**config.mk**
```make
export PLATFORM = asap7
export DESIGN_NAME = mem_port_arbiter
export DESIGN_NICKNAME = d
export VERILOG_FILES = /design/src/rtl/mem_port_arbiter_pkg.sv /design/src/rtl/mem_port_arbiter_rr_arb2.sv /design/src/rtl/mem_port_arbiter.sv
export SDC_FILE = /design/constraint.sdc
export NUM_CORES = 1
export LEC_CHECK = 0
export BUFFER_PORTS_ARGS = -buffer_cell BUFx2_ASAP7_75t_R
export CAP_MARGIN = 20
export CORE_ASPECT_RATIO = 1.75
export CORE_MARGIN = 1.5
export CORE_UTILIZATION = 44
export CORNER = BC
export CTS_CLUSTER_DIAMETER = 25
export DETAILED_ROUTE_END_ITERATION = 16
export PLACE_DENSITY = 0.83
export SLEW_MARGIN = 20
export SYNTH_ARGS = -nofsm -noshare
export SYNTH_HDL_FRONTEND = slang
export SYNTH_SLANG_ARGS = --single-unit
```
**constraint.sdc**
```tcl
# times in ps, capacitances in fF
create_clock -name clk -period 260 [get_ports clk]
set_input_delay 26 -clock clk [delete_from_list [all_inputs] [get_ports clk]]
set_output_delay 26 -clock clk [all_outputs]
set_load 0.5 [all_outputs]
```
**src/rtl/mem_port_arbiter_pkg.sv**
```systemverilog
// Shared types and constants for the memory port arbiter: FSM states,
// grant identities and the control register address.
package mem_arb_pkg;

  localparam int DATA_W_DEF = 32;
  localparam int ADDR_W_DEF = 7;
  localparam int DEPTH_DEF  = 64;

  localparam logic [6:0] CTRL_ADDR = 7'h7F;

  typedef enum logic [1:0] {
    IDLE     = 2'd0,
    APB_RD   = 2'd1,
    APB_RESP = 2'd2
  } state_t;

  typedef enum logic {
    STRM = 1'b0,
    APB  = 1'b1
  } grant_t;

endpackage

```
**src/rtl/mem_port_arbiter_rr_arb2.sv**
```systemverilog
// Two-requester round-robin arbiter: on a conflict the loser of the previous
// conflict wins; the last-grant register moves only when both request.
module rr_arb2
  import mem_arb_pkg::*;
(
  input  logic clk,
  input  logic res,
  input  logic req_strm,
  input  logic req_apb,
  output logic gnt_strm,
  output logic gnt_apb
);

  grant_t last_reg;

  always_comb begin
    gnt_strm = req_strm && (!req_apb || (last_reg == APB));
    gnt_apb  = req_apb && (!req_strm || (last_reg == STRM));
  end

  always_ff @(posedge clk or negedge res) begin
    if (!res) begin
      last_reg <= STRM;
    end else if (req_strm && req_apb) begin
      last_reg <= gnt_apb ? APB : STRM;
    end
  end

endmodule

```
**src/rtl/mem_port_arbiter.sv**
```systemverilog
// Shares one single-port memory between a sequential stream writer and an
// APB slave; owns the stream write pointer, the full flag and a CTRL register.
module mem_port_arbiter
  import mem_arb_pkg::*;
#(
  parameter int DATA_W = DATA_W_DEF,
  parameter int ADDR_W = ADDR_W_DEF,
  parameter int DEPTH  = DEPTH_DEF
) (
  input  logic              clk,
  input  logic              res,
  input  logic              strm_valid,
  input  logic [DATA_W-1:0] strm_data,
  output logic              strm_ready,
  input  logic              psel,
  input  logic              penable,
  input  logic              pwrite,
  input  logic [ADDR_W-1:0] paddr,
  input  logic [DATA_W-1:0] pwdata,
  output logic [DATA_W-1:0] prdata,
  output logic              pready,
  output logic              pslverr,
  output logic              mem_en,
  output logic              mem_we,
  output logic [ADDR_W-1:0] mem_addr,
  output logic [DATA_W-1:0] mem_wdata,
  input  logic [DATA_W-1:0] mem_rdata,
  output logic              mem_full,
  output logic [ADDR_W-1:0] wr_ptr
);

  localparam logic [ADDR_W-1:0] CTRL_A    = ADDR_W'(CTRL_ADDR);
  localparam logic [ADDR_W-1:0] DEPTH_A   = ADDR_W'(DEPTH);
  localparam logic [ADDR_W-1:0] LAST_ADDR = ADDR_W'(DEPTH - 1);

  state_t            state_reg;
  logic [ADDR_W-1:0] wr_ptr_reg;
  logic              mem_full_reg;
  logic [DATA_W-1:0] prdata_reg;
  logic              pready_reg;
  logic              pslverr_reg;

  logic apb_req, addr_is_mem, addr_is_ctrl, apb_mem_req, apb_ctrl_req;
  logic strm_req, gnt_strm, gnt_apb, strm_grant, apb_mem_grant;

  always_comb begin
    apb_req      = psel && penable && (state_reg == IDLE);
    addr_is_mem  = (paddr < DEPTH_A);
    addr_is_ctrl = (paddr == CTRL_A);
    apb_mem_req  = apb_req && addr_is_mem;
    apb_ctrl_req = apb_req && addr_is_ctrl;
    // A CTRL access holds the stream off so a clear never meets an increment.
    strm_req     = strm_valid && !mem_full_reg && !apb_ctrl_req;
  end

  rr_arb2 u_rr_arb2 (
    .clk      (clk),
    .res      (res),
    .req_strm (strm_req),
    .req_apb  (apb_mem_req),
    .gnt_strm (gnt_strm),
    .gnt_apb  (gnt_apb)
  );

  always_comb begin
    strm_grant    = gnt_strm && res;
    apb_mem_grant = gnt_apb && res;
    strm_ready    = strm_grant;
    mem_en        = strm_grant || apb_mem_grant;
    mem_we        = strm_grant || (apb_mem_grant && pwrite);
    mem_addr      = '0;
    mem_wdata     = '0;
    if (strm_grant) begin
      mem_addr  = wr_ptr_reg;
      mem_wdata = strm_data;
    end else if (apb_mem_grant) begin
      mem_addr  = paddr;
      mem_wdata = pwdata;
    end
  end

  always_ff @(posedge clk or negedge res) begin
    if (!res) begin
      state_reg    <= IDLE;
      wr_ptr_reg   <= '0;
      mem_full_reg <= 1'b0;
      prdata_reg   <= '0;
      pready_reg   <= 1'b0;
      pslverr_reg  <= 1'b0;
    end else begin
      pready_reg <= 1'b0;
      if (strm_grant) begin
        wr_ptr_reg <= wr_ptr_reg + 1'b1;
        if (wr_ptr_reg == LAST_ADDR) mem_full_reg <= 1'b1;
      end
      unique case (state_reg)
        IDLE: begin
          if (apb_mem_grant) begin
            state_reg   <= pwrite ? APB_RESP : APB_RD;
            pready_reg  <= pwrite;
            pslverr_reg <= 1'b0;
          end else if (apb_ctrl_req) begin
            if (pwrite) begin
              if (pwdata[0]) begin
                wr_ptr_reg   <= '0;
                mem_full_reg <= 1'b0;
              end
            end else begin
              prdata_reg <= DATA_W'({mem_full_reg, wr_ptr_reg});
            end
            state_reg   <= APB_RESP;
            pready_reg  <= 1'b1;
            pslverr_reg <= 1'b0;
          end else if (apb_req && !addr_is_mem) begin
            state_reg   <= APB_RESP;
            pready_reg  <= 1'b1;
            pslverr_reg <= 1'b1;
          end
        end
        APB_RD: begin
          prdata_reg <= mem_rdata;
          pready_reg <= 1'b1;
          state_reg  <= APB_RESP;
        end
        APB_RESP: begin
          pslverr_reg <= 1'b0;
          state_reg   <= IDLE;
        end
        default: state_reg <= IDLE;
      endcase
    end
  end

  assign prdata   = prdata_reg;
  assign pready   = pready_reg;
  assign pslverr  = pslverr_reg;
  assign mem_full = mem_full_reg;
  assign wr_ptr   = wr_ptr_reg;

endmodule

```
# ---- Yosys cells after proc, flatten, opt, wreduce, memory -nomap -nowiden
# Index checks and enable logic that the tools add are counted.
dict set report totals {
  register_bits 45
  output_inout_bits 84
  word_cells 80
}
dict set report op_classes {
  add_sub_neg 1
  n_lt_le_gt_ge 1
  eq_ne 8
  mux 35
  bitwise_logic 1
  n_reduce_logical 27
}
# cell n
set ops {}
lappend ops {{32-bit two-way mux} 5}
lappend ops {{32-bit case mux with 2 select lines} 1}
lappend ops {{7-bit two-way mux} 8}
lappend ops {{1-bit two-way mux} 14}
lappend ops {{1-bit logical AND} 13}
lappend ops {{2-bit two-way mux} 4}
lappend ops {{7-bit by 1-bit adder with 7-bit output (second input constant)} 1}
lappend ops {{7-bit by 6-bit equality test with 1-bit output (second input constant)} 1}
lappend ops {{7-bit equality test (second input constant)} 1}
lappend ops {{7-bit < comparator (second input constant)} 1}
lappend ops {{2-bit != test (second input constant)} 3}
lappend ops {{1-bit logical NOT} 5}
lappend ops {{1-bit logical OR} 4}
lappend ops {{4-bit by 3-bit != test with 1-bit output (second input constant)} 1}
lappend ops {{1-bit case mux with 2 select lines} 2}
lappend ops {{2-bit case mux with 2 select lines} 1}
lappend ops {{4-bit AND reduction} 1}
lappend ops {{2-bit nonzero test} 2}
lappend ops {{2-bit by 1-bit equality test with 1-bit output (second input constant)} 1}
lappend ops {{2-bit equality test (second input constant)} 1}
lappend ops {{2-bit logical NOT} 1}
lappend ops {{2-bit AND reduction} 1}
lappend ops {{1-bit inverter} 1}

# ---- Logic depth before layout (Yosys ltp)
# Gate-level depths: netlist (run 1).
dict set report depth {
  ltp_word 13
  ltp_mapped 7
  depth_no_buf 6
}

# ---- Cells and area by module
# From an unflattened synthesis (run 1), not the netlist that was laid out.
dict set report hier_totals {
  cells_unflattened 268
  area_unflattened_um2 37.179
}
# mod n_inst cells_each area_per_inst_um2 seq_area_each_um2
set modules_own_cells {}
lappend modules_own_cells {mem_port_arbiter 1 261 36.173 16.680}
lappend modules_own_cells {rr_arb2 1 7 1.006 0.379}

# ---- Worst setup path before layout (run 1)
# No wires, ideal clock.
dict set report synth_timing {
  path_kind {register to output}
  startpoint {register state_reg[0]}
  endpoint {output port mem_addr[0]}
  arrival_ps 185.6
  required_time_ps 234.0
  setup_slack_ps 48.4
  stages_incl_launch_ff 7
  path_cell_list {DFFASRHQNx1 -> AND5x2 -> AND4x2 -> OR2x4 -> INVx2 -> BUFx2 -> AO22x1}
}
dict set report synth_between {
  elab_chain_cells 11
  elab_cells_between_ends 16
  cone_classes {2 x mux; 14 x reduce/logical}
}
# element line
set synth_lines {}
lappend synth_lines {{start: declaration} mem_port_arbiter.sv:36} ;# state_t state_reg;
lappend synth_lines {{start signal: assignment} mem_port_arbiter.sv:99} ;# state_reg <= pwrite ? APB_RESP : APB_RD;
lappend synth_lines {{2-bit logical NOT (*)} mem_port_arbiter.sv:47} ;# apb_req = psel && penable && (state_reg == IDLE);
lappend synth_lines {{1-bit logical AND (*)} mem_port_arbiter.sv:47}
lappend synth_lines {{1-bit logical AND} mem_port_arbiter.sv:51} ;# apb_ctrl_req = apb_req && addr_is_ctrl;
lappend synth_lines {{1-bit logical NOT} mem_port_arbiter.sv:53} ;# strm_req = strm_valid && !mem_full_reg && !apb_ctrl_req;
lappend synth_lines {{1-bit logical AND} mem_port_arbiter.sv:53}
lappend synth_lines {{1-bit logical NOT} mem_port_arbiter_rr_arb2.sv:18} ;# gnt_apb = req_apb && (!req_strm || (last_reg == STRM));
lappend synth_lines {{1-bit logical OR} mem_port_arbiter_rr_arb2.sv:18}
lappend synth_lines {{1-bit logical AND} mem_port_arbiter_rr_arb2.sv:18}
lappend synth_lines {{1-bit logical AND} mem_port_arbiter.sv:67} ;# apb_mem_grant = gnt_apb && res;
lappend synth_lines {{7-bit two-way mux} mem_port_arbiter.sv:76} ;# end else if (apb_mem_grant) begin
lappend synth_lines {{7-bit two-way mux (*)} mem_port_arbiter.sv:73} ;# if (strm_grant) begin
lappend synth_lines {{end: declaration} mem_port_arbiter.sv:25} ;# output logic [ADDR_W-1:0] mem_addr,
# Every way passes the cells marked *; elsewhere a longest branch is shown, timed or not.

# ---- Worst setup path in the final report (run 1)
dict set report layout_timing {
  startpoint {register state_reg[0]}
  endpoint {output port mem_wdata[23]}
}
dict set report layout_between {
  elab_chain_cells 11
  elab_cells_between_ends 16
  cone_classes {2 x mux; 14 x reduce/logical}
}
# element line
set layout_lines {}
lappend layout_lines {{2-bit logical NOT (*)} mem_port_arbiter.sv:47}
lappend layout_lines {{1-bit logical AND (*)} mem_port_arbiter.sv:47}
lappend layout_lines {{1-bit logical AND} mem_port_arbiter.sv:51}
lappend layout_lines {{1-bit logical NOT} mem_port_arbiter.sv:53}
lappend layout_lines {{1-bit logical AND} mem_port_arbiter.sv:53}
lappend layout_lines {{1-bit logical NOT} mem_port_arbiter_rr_arb2.sv:18}
lappend layout_lines {{1-bit logical OR} mem_port_arbiter_rr_arb2.sv:18}
lappend layout_lines {{1-bit logical AND} mem_port_arbiter_rr_arb2.sv:18}
lappend layout_lines {{1-bit logical AND} mem_port_arbiter.sv:67}
lappend layout_lines {{32-bit two-way mux} mem_port_arbiter.sv:76}
lappend layout_lines {{32-bit two-way mux (*)} mem_port_arbiter.sv:73}
lappend layout_lines {{end: declaration} mem_port_arbiter.sv:26} ;# output logic [DATA_W-1:0] mem_wdata,
# Marks and branches as above.

==> results.txt, run 1 <==
The signed area change from the synthesized netlist to the final layout is 59.3%. The sequential share of power came out at 42.3%. At the worst endpoint, the arrival time is 228 ps. The final-report max-slew violation count came out at 0. The final weighted congestion of routability-driven global placement is just under 0.6. The number of hold-slack violations in the final timing report was 0. For this design the ratio of total power to cell area is 12000 nW/um2. The endpoint type of the worst setup path is a primary output.

The clock network burns a little over a quarter of the power. The worst clock skew came out at 3.10 ps. The worst-case reg-to-reg path depth came out at 8.

The data required time of the critical path came out at ~230 ps. Power comes to 679 uW. The startpoint identified for the worst register-to-register timing path is state_reg[0]$_DFFE_PN0P_. In this run the deepest clock path goes through 2 buffers.

The peak fanout along the critical path is 22. The final period utilization is 97.9%. The leakage dissipation is between 0.02 and 0.03 uW.

Dividing the synthesized area by the synthesized cell count gives 0.150 um2. The signal on the critical path passes through AND5x2, AND4x2, OR2x6, INVx5, AO22x1, BUFx2. The count of yosys warnings during synthesis is 1. The die footprint came out at 146 um2. From bottom edge to top edge, the die measures roughly 15 um. The final non-filler cell total is 587. In the synthesized netlist, the cells that appear most often are INVx1_ASAP7_75t_R (47), DFFASRHQNx1_ASAP7_75t_R (45), AO22x1_ASAP7_75t_R (38).

The final critical delay including setup and external delays came out at around 250 ps. The register with the most flip-flops in the layout has 32 of them. The flop-to-flop setup slack is 37 ps.

The via count of the first global-routing pass is 3447. The combined area of all synthesized cells came out at 35.6 um2. The clock slew at the register clock pins of the worst setup and hold paths came out at slightly above 20 ps. The tree built by TritonCTS fans out to 45 sinks. The starting utilization of the core area is 45.5%. The net switching power came out at 193 uW.

The worst-case setup margin in the final layout came out at 5.55 ps. In the final layout, the share of cells above drive strength 1 is 51.5%. The category of the critical setup timing path is reg2out. The slowest stage of the critical path belongs to the cell DFFASRHQNx1_ASAP7_75t_R. The headroom to the max-slew limit is 62.3%. The final layout net count came out at 609.

The fraction of power consumed by combinational cells came out at 31.2%. CTS placed an instance of BUFx4_ASAP7_75t_R at the clock tree root. For this block, the routed nets add up to 1.26 mm of wire.

Cell internal power was estimated by the tool at just under 500 uW. At the pin with the least slew margin, the transition time is roughly 120 ps. The design area is 56.8 um2.

The clock tree synthesis step divided the H-tree into 2 levels. The number of input and output port buffers inserted is 192. After global routing the overflow that remains totals 0. The wire length of the first global-routing pass came out at 1.89 mm. Clock latency on the worst-skew pair, taken at its later pin, is between 40 and 50 ps.

In this run, synthesis produced a sequential element count of 45. Net switching is 28.5% of the power. The number of different library cells used by synthesis comes to 29.

The min-delay analysis places its worst path in the category in2reg. During I/O placement, the number of pins put on the boundary was 193. The global-route usage over all layers is between 10 and 15%.

The routed wirelength normalized by instance count came out at 2.15 um. Max-cap violations in this run came to 0. The share of flip-flops with an asynchronous set or reset after synthesis came out at 100%. The share of synthesized area in the top cell type comes to between 40% and 50%. The pin count of the biggest net entering global routing is between 40 and 50. The gate count of the mapped netlist came out at 238. The cell area after placement is 53.1 um2. The clock tree from TritonCTS is done. The antenna diode instance count is 0. The run finished with clean final reports. Summed over all instances, the cell type with the most area after synthesis is DFFASRHQNx1_ASAP7_75t_R. The floorplan step set the die width to 9.80 um. The count of TritonRoute iterations in the first routing pass came out at 4. The post-detailed-route DRC marker count is 0. The number of buffers created by CTS is 5. In the synthesized netlist the dominant register cell turns out to be DFFASRHQNx1_ASAP7_75t_R.

The total of endpoints with negative setup slack in the final report is 0. In this run the critical register-to-register path is captured at prdata[7]$_DFFE_PN0P_. The detailed-route via count is 3738. Ranked by total cell area, the synthesized netlist is headed by DFFASRHQNx1_ASAP7_75t_R (48%), AO22x1_ASAP7_75t_R (14%), AO32x1_ASAP7_75t_R (10%), INVx1_ASAP7_75t_R (5.8%), BUFx2_ASAP7_75t_R (2.7%). Across the VDD grid, the largest voltage drop is 0.00425 V. The timing-limited maximum frequency came out at 3.93 GHz. The antenna violation net count after detailed routing came out at 0. The placeable core region came out at 78.4 um2. In the post-synthesis netlist, the cell with the most instances is INVx1_ASAP7_75t_R. The total number of placement rows came out at 43. The ratio of routed vias to standard cells came out at ~6.4. The worst slack at placement is 27.3 ps. The sequential area share after synthesis came out at 47.9%.

Following the worst setup path forward leads to its endpoint at mem_wdata[23]. The HPWL reported at the end of detailed placement is a little over 1 mm. The initial DRC count came out at 78. Adding up every negative setup slack in the final design gives 0 ps. The largest incremental delay on the critical path came out at around 50 ps. STA classifies the critical path startpoint as a flip-flop.

Including well taps, the total number of placed cells is 549. The startpoint of the worst setup timing path is state_reg[0]$_DFFE_PN0P_.
-- routing by layer --
layer | vias up | wire length [um] | GRT usage (%)
M7 | - | 0 | 0
M6 | 0 | 0 | 0
M5 | 0 | 145 | 6.54
M4 | 130 | 169 | 5.14
M3 | 361 | 591 | 20.5
M2 | 1888 | 358 | 17.9
M1 | 1359 | - | -
-- stage by stage --
| step | hold slack, ps | util (%) |
|---|---|---|
| floorplan | 9.10 | - |
| global placement | 44.4 | 67.7 |
| detailed placement | 44.5 | 67.7 |
| CTS | 0.793 | 71.6 |
| global route | 1.54 | 72.4 |
| finish | 1.54 | 72.4 |
-- cell type report --
type | count | area [um2]
Fill cell | 406 | 21.6
Sequential cell | 45 | 17.1
Timing Repair Buffer | 227 | 16.8
Multi-Input combinational cell | 127 | 15.0
Tap cell | 86 | 2.51
Inverter | 48 | 2.25
Tie cell | 45 | 1.97
Clock buffer | 7 | 0.919
Clock inverter | 1 | 0.102
Timing Repair inverter | 1 | 0.102
-- repair_timing --
action	in CTS	in global routing
pin swaps	1	4
endpoints found under the hold margin	25	0
setup buffers	0	2
hold buffers	25	0
resized for setup	4	8
endpoints found under the setup margin	42	37
cloned	1	1
-- power groups by stage --
| stage | combinational (uW) | clock, uW | sequential (uW) |
|---|---|---|---|
| after floorplan | 91.4 | 0 | 292 |
| after global placement | 200 | 0 | 293 |
| after detailed placement | 202 | 0 | 294 |
| after CTS | 212 | 181 | 288 |
| after global routing | 225 | 189 | 289 |
| final | 212 | 180 | 287 |
-- worst min-delay path by stage --
stage                        startpoint                        to  slack [ps]  cells past startpoint
final                            pwrite  state_reg[1]$_DFFE_PN0P_           2                      2
after global routing             pwrite  state_reg[1]$_DFFE_PN0P_           2                      2
after CTS                        pwrite          pready$_DFF_PN0_         0.8                      2
after detailed placement  mem_rdata[27]    prdata[27]$_DFFE_PN0P_          45                      2
after global placement    mem_rdata[27]    prdata[27]$_DFFE_PN0P_          44                      2
after floorplan                     res        mem_full$_DFF_PN0_           9                      0
-- cell usage in the layout, fill, tap and decap left out, drive strengths merged, types with 4 or more instances in the layout --
| master | n |
|---|---|
| INV | 50 |
| NAND2 | 5 |
| AND4 | 4 |
| AO32 | 32 |
| AND2 | 5 |
| AO21 | 10 |
| BUF | 234 |
| AND3 | 5 |
| AO22 | 38 |
| TIEHI | 45 |
| DFFASRHQN | 45 |
-- critical path: cells and delay by family, from the launching register on --
| kind | cells | cell delay (ps) |
|---|---|---|
| compound gates | 1 | 21 |
| buf+inv | 2 | 27 |
| simple gates | 3 | 81 |
| flops | 1 | 50 |
-- cell families (layout without fill, tap and decap cells) --
kind of cell	count (synthesis)	count (layout)	synth area share [%]
AOI/OAI and AO/OA	93	94	31.6
buffers and inverters	66	284	10.5
DFF	45	45	47.9
and+or+nand+nor	31	31	9.08
xor gates and xnor gates	2	2	0.900
other	1	45	0.123
Note: power is estimated with default switching activity, not from simulation.
==> run 2, diff against run 1 <==
--- a/config.mk
+++ b/config.mk
@@ -14,6 +14,7 @@
 export CTS_CLUSTER_DIAMETER = 25
 export DETAILED_ROUTE_END_ITERATION = 16
 export PLACE_DENSITY = 0.83
+export REMOVE_ABC_BUFFERS = 1
 export SLEW_MARGIN = 20
 export SYNTH_ARGS = -nofsm -noshare
 export SYNTH_HDL_FRONTEND = slang
==> run 2 against run 1 <==
Compared with the run above: setup slack worse by 8.1 ps; critical endpoint is now mem_wdata[6]; die area unchanged; global-route usage is 0.28 points higher; via count is 0.43% higher; flip-flop and latch count unchanged; the flow now finishes with violations (setup timing); maximum frequency down 3.1%; largest cell class unchanged; final cell count fell by 1.2%.
==> results.txt, run 2 (synthesis gave the netlist of run 1 again) <==
The critical path's top delay family is simple AND/OR/NAND/NOR gates. The net switching power came out at 184 uW (-4.6%). The peak fanout along the critical path is 44 (+100%). The final layout net count is 604 (-0.82%). For this design, the slowest cell found on the critical path is DFFASRHQNx1_ASAP7_75t_R.

The detailed-routing wirelength on M2 is 336 um (-6.1%). Tracing the worst setup path back leads to its startpoint at state_reg[0]$_DFFE_PN0P_. The final-report max-slew violation count came out at 0 (unchanged). The wire length on M3 came out at 638 um (+8.0%). The startpoint of the lowest-slack hold path is pwrite. The startpoint of the worst-slack reg-to-reg timing path is state_reg[1]$_DFFE_PN0P_. The global-route usage over all layers is 10.5% (+0.28 points). The final critical delay including setup and external delays is 263 ps (+8.11 ps). The final weighted congestion of routability-driven global placement was 0.641 (+7.4%). The wire length of the first global-routing pass came out at 1.96 mm (+3.3%). The clock network latency to the later pin of the worst-skew pair is 42 ps (about the same). The leakage dissipation is 0.0283 uW (-3.1%).

The timing-limited maximum frequency came out at 3.81 GHz (-3.1%). The data required time of the critical path is 234 ps (about the same). The antenna violation net count after detailed routing was 0 (unchanged). The headroom to the max-slew limit came out at 64.2% (+1.9 points). The number of top-level design ports is 193 (unchanged). The clock slew at the register clock pins of the worst setup and hold paths came out at 18 ps (-3 ps). The worst clock skew came out at 2.66 ps (-0.438 ps).

The largest incremental delay on the critical path is 49 ps (about the same). The number of max-cap violations came out at 0 (unchanged). The arrival time at the worst endpoint came to 237 ps (+8 ps). The fraction of power consumed by combinational cells came out at 32.8% (+1.6 points). The chip width is 9.80 um (unchanged). The die span in y is 14.9 um (unchanged). The share of total power consumed by net switching came out at 28.4% (-0.081 points).

The starting utilization of the core area is 45.5% (unchanged). The initial DRC count is 81 (+3.8%). The share of total power in the clock network is 22.8% (-3.6 points). The total stage count of the critical path is 6 (unchanged). The checks that failed: setup timing. The M4 wire length came out at 171 um (+1.2%). The internal power is 465 uW (-4.2%).

The count of clock tree sinks is 45 (unchanged). The number of flip-flops under the largest register name is 32 (unchanged). The worst setup path is captured at a primary output. The buffers plus inverters on the worst setup path came out at 2 (unchanged). The run finished, with violations left. The placeable core region is 78.4 um2 (unchanged).

The via count of the first global-routing pass came to 3636 (+5.5%). The post-detailed-route DRC marker count is 0 (unchanged). The ratio of routed vias to standard cells is 6.47 (+1.6%). TritonCTS built the clock tree. The transition time of the tightest slew-check pin came out at 115 ps (-6.22 ps). The detailed-route via count is 3754 (+0.43%).

The cell area after placement was 53.0 um2 (-0.16%). The power density of the placed cells was 11600 nW/um2 (-3.0%). The HPWL reported at the end of detailed placement is 1.06 mm (+4.6%). The count of TritonRoute iterations in the first routing pass came out at 4 (unchanged). The design area came out at 56.0 um2 (-1.4%). The number of input and output port buffers inserted is 192 (unchanged). The worst hold slack is 2.70 ps (+1.16 ps). The critical register-to-register path endpoint is prdata[7]$_DFFE_PN0P_. The worst hold-check path type is in2reg. The root buffer cell is BUFx4_ASAP7_75t_R. The proportion of layout cells with a drive suffix above 1 is 51.6% (+0.12 points). The library cell used most frequently in the layout, excluding fill and tap cells, is BUFx2_ASAP7_75t_R. The most critical setup path has its endpoint at mem_wdata[6]. The worst supply voltage drop on vdd came out at 0.00349 V (-18%).

The routed wirelength normalized by instance count was 2.25 um (+4.4%). The depth of the CTS H-tree was 2 (unchanged). The footprint of the multi-input gates came out at 15.1 um2 (+0.39%).

The number of hold-slack violations in the final timing report came out at 0 (unchanged). The antenna diode instance count came out at 0 (unchanged). The worst-case reg-to-reg path depth came out at 5 (-3). The die footprint is 146 um2 (unchanged). Setup repair after global routing could not meet its margin everywhere.

The pin count of the biggest net entering global routing came out at 46 (unchanged). The sum of overflow across all layers after global routing came to 0 (unchanged). The sum of routed wire length over all layers came out at 1.30 mm (+3.2%).

The critical path goes through AND5x2, AND4x2, OR2x6, INVx11, AO22x1, BUFx2. The worst-case setup margin in the final layout came out at -2.56 ps (-8.11 ps). The sequential share of power is 44.4% (+2.1 points). The startpoint type of the worst setup path is a flip-flop. The deepest clock path buffer count came out at 2 (unchanged). The flop-to-flop setup slack came to 22 ps (-15 ps). The total of endpoints with negative setup slack in the final report is 14 (+14). The final period utilization came out at 101% (+3.1 points). The final-layout fill cell count is 421 (+3.7%).

The category of the critical setup timing path is reg2out. The sequential cell area in the final layout is 17.1 um2 (unchanged). The area growth from synthesis to layout is 57.1%. The number of buffers created by CTS came out at 5 (unchanged). The total number of placement rows came to 43 (unchanged). The library cells used most frequently in the layout, excluding fill and tap cells, are BUFx2_ASAP7_75t_R (214), INVx1_ASAP7_75t_R (47), DFFASRHQNx1_ASAP7_75t_R (45), TIEHIx1_ASAP7_75t_R (45), AO32x1_ASAP7_75t_R (32).
run 2: cell types whose count changed in the layout (fill, tap and decap cells not counted), sizes merged:
cell | previous run | this run
BUF | 234 | 229
INV | 50 | 48
run 2: layer usage:
metal	share of wire, %	vias up	GRT usage, %
M6	0	0	0
M3	49	384	22.1
M4	13	133	4.89
M2	26	1890	17.6
M7	0	-	0
M1	-	1347	-
M5	12	0	6.68
run 2: power by group through the flow:
stage          registers (uW)  clock network, uW  logic [uW]
4_1_cts                   288                150         212
3_3_place_gp              293                  0         201
3_5_place_dp              294                  0         204
2_1_floorplan             294                  0        86.5
5_1_grt                   290                158         225
6_report                  288                148         213
run 2: worst min-delay path by stage:
stage                             end  cells after the start
5_1_grt              pready$_DFF_PN0_                      2
2_1_floorplan      mem_full$_DFF_PN0_                      0
3_3_place_gp   prdata[28]$_DFFE_PN0P_                      2
6_report             pready$_DFF_PN0_                      2
4_1_cts        prdata[31]$_DFFE_PN0P_                      2
3_5_place_dp   prdata[26]$_DFFE_PN0P_                      2
run 2: worst register-to-register path: stages (launching register included):
cell and delay (ps):
DFFASRHQNx1_ASAP7_75t_R 51, BUFx3_ASAP7_75t_R 30, AND2x2_ASAP7_75t_R 40, AOI21x1_ASAP7_75t_R 53, BUFx3_ASAP7_75t_R 33, OA21x2_ASAP7_75t_R 19
run 2: layout make-up:
class                      count  share of cell area, %
clock buffer                   6                   1.33
timing repair buffer         223                   29.3
sequential                    45                   30.5
multi-input combinational    127                   26.9
tie                           45                   3.51
tap                           86                   4.48
inverter                      48                   4.01
run 2: timing repair:
| item | CTS | global route |
|---|---|---|
| cloned | 1 | 0 |
| pin swaps | 1 | 4 |
| resized for setup | 4 | 14 |
| hold buffers | 22 | 3 |
| setup endpoints to repair | 42 | 38 |
| setup buffers | 0 | 0 |
| hold endpoints to repair | 22 | 3 |
run 2: stage by stage:
stage / cells / total power [uW] / setup slack, ps / setup TNS (ps) / util, %
after global placement: 548 / 494 / 26.6 / 0 / 67.6
after floorplan: 264 / 381 / -8.49 / -342 / -
after detailed placement: 548 / 498 / 23.8 / 0 / 67.6
final: 580 / 650 / -2.56 / -18.0 / 71.5
after global routing: 580 / 673 / -1.19 / -3.84 / 71.5
after CTS: 577 / 651 / 0.896 / 0 / 70.8
==> run 3, diff against run 2 <==
--- a/config.mk
+++ b/config.mk
@@ -14,6 +14,7 @@
 export CTS_CLUSTER_DIAMETER = 25
 export DETAILED_ROUTE_END_ITERATION = 16
 export PLACE_DENSITY = 0.83
+export RECOVER_POWER = 25
 export REMOVE_ABC_BUFFERS = 1
 export SLEW_MARGIN = 20
 export SYNTH_ARGS = -nofsm -noshare
==> run 3 against run 2 <==
Compared with the run above: the run still ends with setup timing unresolved; setup slack is essentially flat; maximum frequency is essentially flat; combinational power is essentially flat; utilization is essentially flat; register-to-register slack gained 2 ps; via count shrank 0.45%; sequential power is essentially flat; wire length is the same; critical endpoint unchanged.
==> results.txt, run 3 (synthesis gave the netlist of run 1 again) <==
The final weighted congestion of routability-driven global placement is 0.641 (unchanged). The total instance count after detailed placement came out at 548 (unchanged). The headroom to the max-slew limit is 52.1% (-12 points). The count of clock tree sinks is 45 (unchanged). The design area is 56.0 um2 (about the same).

The final critical delay including setup and external delays is 263 ps (-0.0343 ps). The detailed-route via count is 3737 (-0.45%). The number of max-cap violations is 0 (unchanged). The transition time of the tightest slew-check pin came out at 153 ps (+38.7 ps). The chip width came to 9.80 um (unchanged). The HPWL reported at the end of detailed placement came out at 1.06 mm (unchanged). The leakage dissipation came to 0.0282 uW (about the same). The overall power of the completed layout is 650 uW (about the same).

The number of hold-slack violations in the final timing report is 0 (unchanged). The initial DRC count came out at 83 (+2.5%). The final period utilization is 101% (about the same). The worst hold path belongs to the class in2reg. The via count of the first global-routing pass came to 3636 (unchanged). The buffer count from post-CTS setup fixing came to 0 (unchanged). The data required time of the critical path came to 234 ps (about the same). The global-route usage over all layers is 10.5% (unchanged). The category of the critical setup timing path is reg2out. STA classifies the critical path startpoint as a flip-flop. The die span in y is 14.9 um (unchanged). The die footprint is 146 um2 (unchanged). The count of TritonRoute iterations in the first routing pass came out at 4 (unchanged).

The antenna violation net count after detailed routing was 0 (unchanged). The worst hold slack is 2.73 ps (+0.0325 ps). The peak fanout along the critical path was 44 (unchanged).

The number of top-level design ports is 193 (unchanged). The run finished, with violations left. The clock tree from TritonCTS is done. The final reports fail on setup timing. The number of flip-flops under the largest register name is 32 (unchanged). The clock network latency to the later pin of the worst-skew pair is 42 ps (about the same). The setup TNS after final layout came to -17.4 ps (+0.526 ps).

The placeable core region is 78.4 um2 (unchanged). The worst clock skew came out at 2.82 ps (+0.165 ps). The arrival time at the worst endpoint came out at 237 ps (about the same). The sum of overflow across all layers after global routing came out at 0 (unchanged). The starting utilization of the core area came out at 45.5% (unchanged). The antenna diode instance count came out at 0 (unchanged). The cell area after placement is 53.0 um2 (unchanged).

The depth of the CTS H-tree came out at 2 (unchanged). The pin count of the biggest net entering global routing came out at 46 (unchanged). The wire length of the first global-routing pass is 1.96 mm (unchanged). The final-layout fill cell count is 422 (+0.24%).

The timing-limited maximum frequency came out at 3.81 GHz (about the same). The proportion of layout cells with a drive suffix above 1 came out at 51.6% (unchanged). CTS placed an instance of BUFx4_ASAP7_75t_R at the clock tree root. The sum of routed wire length over all layers came out at 1.30 mm (unchanged). The final non-filler cell total is 580 (unchanged). The clock slew at the register clock pins of the worst setup and hold paths was 18 ps (about the same).

The number of input and output port buffers inserted came out at 192 (unchanged). The ratio of routed vias to standard cells came out at 6.44 (-0.45%). The worst supply voltage drop on vdd is 0.00349 V (about the same). The total of endpoints with negative setup slack in the final report came out at 14 (unchanged). The deepest clock path buffer count came out at 2 (unchanged). The post-detailed-route DRC marker count was 0 (unchanged). The number of buffers created by CTS is 5 (unchanged). The power density of the placed cells was 11600 nW/um2 (about the same). The routed wirelength normalized by instance count is 2.25 um (unchanged).

The library cell used most frequently in the layout, excluding fill and tap cells, is BUFx2_ASAP7_75t_R. The final layout net count is 604 (unchanged). The total number of placement rows is 43 (unchanged). The worst setup path is captured at a primary output. The worst-case setup margin in the final layout is -2.53 ps (+0.0343 ps). The final-report max-slew violation count came to 0 (unchanged).

The library cells used most frequently in the layout, excluding fill and tap cells, are BUFx2_ASAP7_75t_R (215), INVx1_ASAP7_75t_R (47), DFFASRHQNx1_ASAP7_75t_R (45), TIEHIx1_ASAP7_75t_R (45), AO32x1_ASAP7_75t_R (32). The signed area change from the synthesized netlist to the final layout is 57.1% (about the same). Setup repair after global routing could not meet its margin everywhere.
-- run 3: timing repair --
action | 4_1_cts | 5_1_grt
cloned | 1 | 0
pin swaps | 1 | 4
gates resized for setup | 4 | 14
setup endpoints to repair | 42 | 38
hold endpoints to repair | 22 | 3
hold buffers | 22 | 3
-- run 3: final timing paths --
| path | from | end | slack, ps | cells past startpoint |
|---|---|---|---|---|
| setup / recovery | state_reg[0]$_DFFE_PN0P_ | mem_wdata[6] | -3 | 6 |
| hold / removal | pwrite | pready$_DFF_PN0_ | 3 | 2 |
| setup reg to reg | state_reg[1]$_DFFE_PN0P_ | prdata[7]$_DFFE_PN0P_ | 24 | 5 |
| hold reg to reg | prdata[23]$_DFFE_PN0P_ | prdata[23]$_DFFE_PN0P_ | 46 | 2 |
| max in group asynchronous | res | prdata[18]$_DFFE_PN0P_ | 200 | 2 |
| min in group asynchronous | res | mem_full$_DFF_PN0_ | 24 | 2 |
-- run 3: through the flow --
| stage | worst slack (ps) | utilization [%] |
|---|---|---|
| after floorplan | -8.49 | - |
| after global placement | 26.6 | 67.6 |
| after detailed placement | 23.8 | 67.6 |
| after CTS | 0.896 | 70.8 |
| after global routing | -1.19 | 71.4 |
| final | -2.53 | 71.4 |
-- run 3: layout make-up --
class / count / area, um2 / area share [%]
Inverter: 48 / 2.25 / 4.01
Tie cell: 45 / 1.97 / 3.52
Tap cell: 86 / 2.51 / 4.48
Clock buffer: 6 / 0.744 / 1.33
Multi-Input combinational cell: 127 / 15.1 / 27.0
Timing Repair Buffer: 223 / 16.4 / 29.2
Sequential cell: 45 / 17.1 / 30.5
-- run 3: per-layer routing --
layer  share of wire, %  wire (um)  vias up  GRT usage, %
M4                   13        169      133          4.89
M2                   26        339     1871          17.6
M5                   12        158        0          6.68
M6                    0          0        0             0
M3                   49        638      386          22.1
M7                    0          0        -             0
M1                    -          -     1347             -
-- run 3: critical path: stages, from the launching register on --
cell	delay [ps]
DFFASRHQNx1_ASAP7_75t_R	49
AND5x2_ASAP7_75t_R	33
AND4x2_ASAP7_75t_R	28
OR2x6_ASAP7_75t_R	21
INVx11_ASAP7_75t_R	8
AO22x1_ASAP7_75t_R	26
BUFx2_ASAP7_75t_R	14
-- run 3: power breakdown --
part           switching (uW)  total [uW]  internal, uW
combinational            91.6         213           122
sequential               16.8         288           272
clock                    76.4         149          72.3
total                     185         650           465
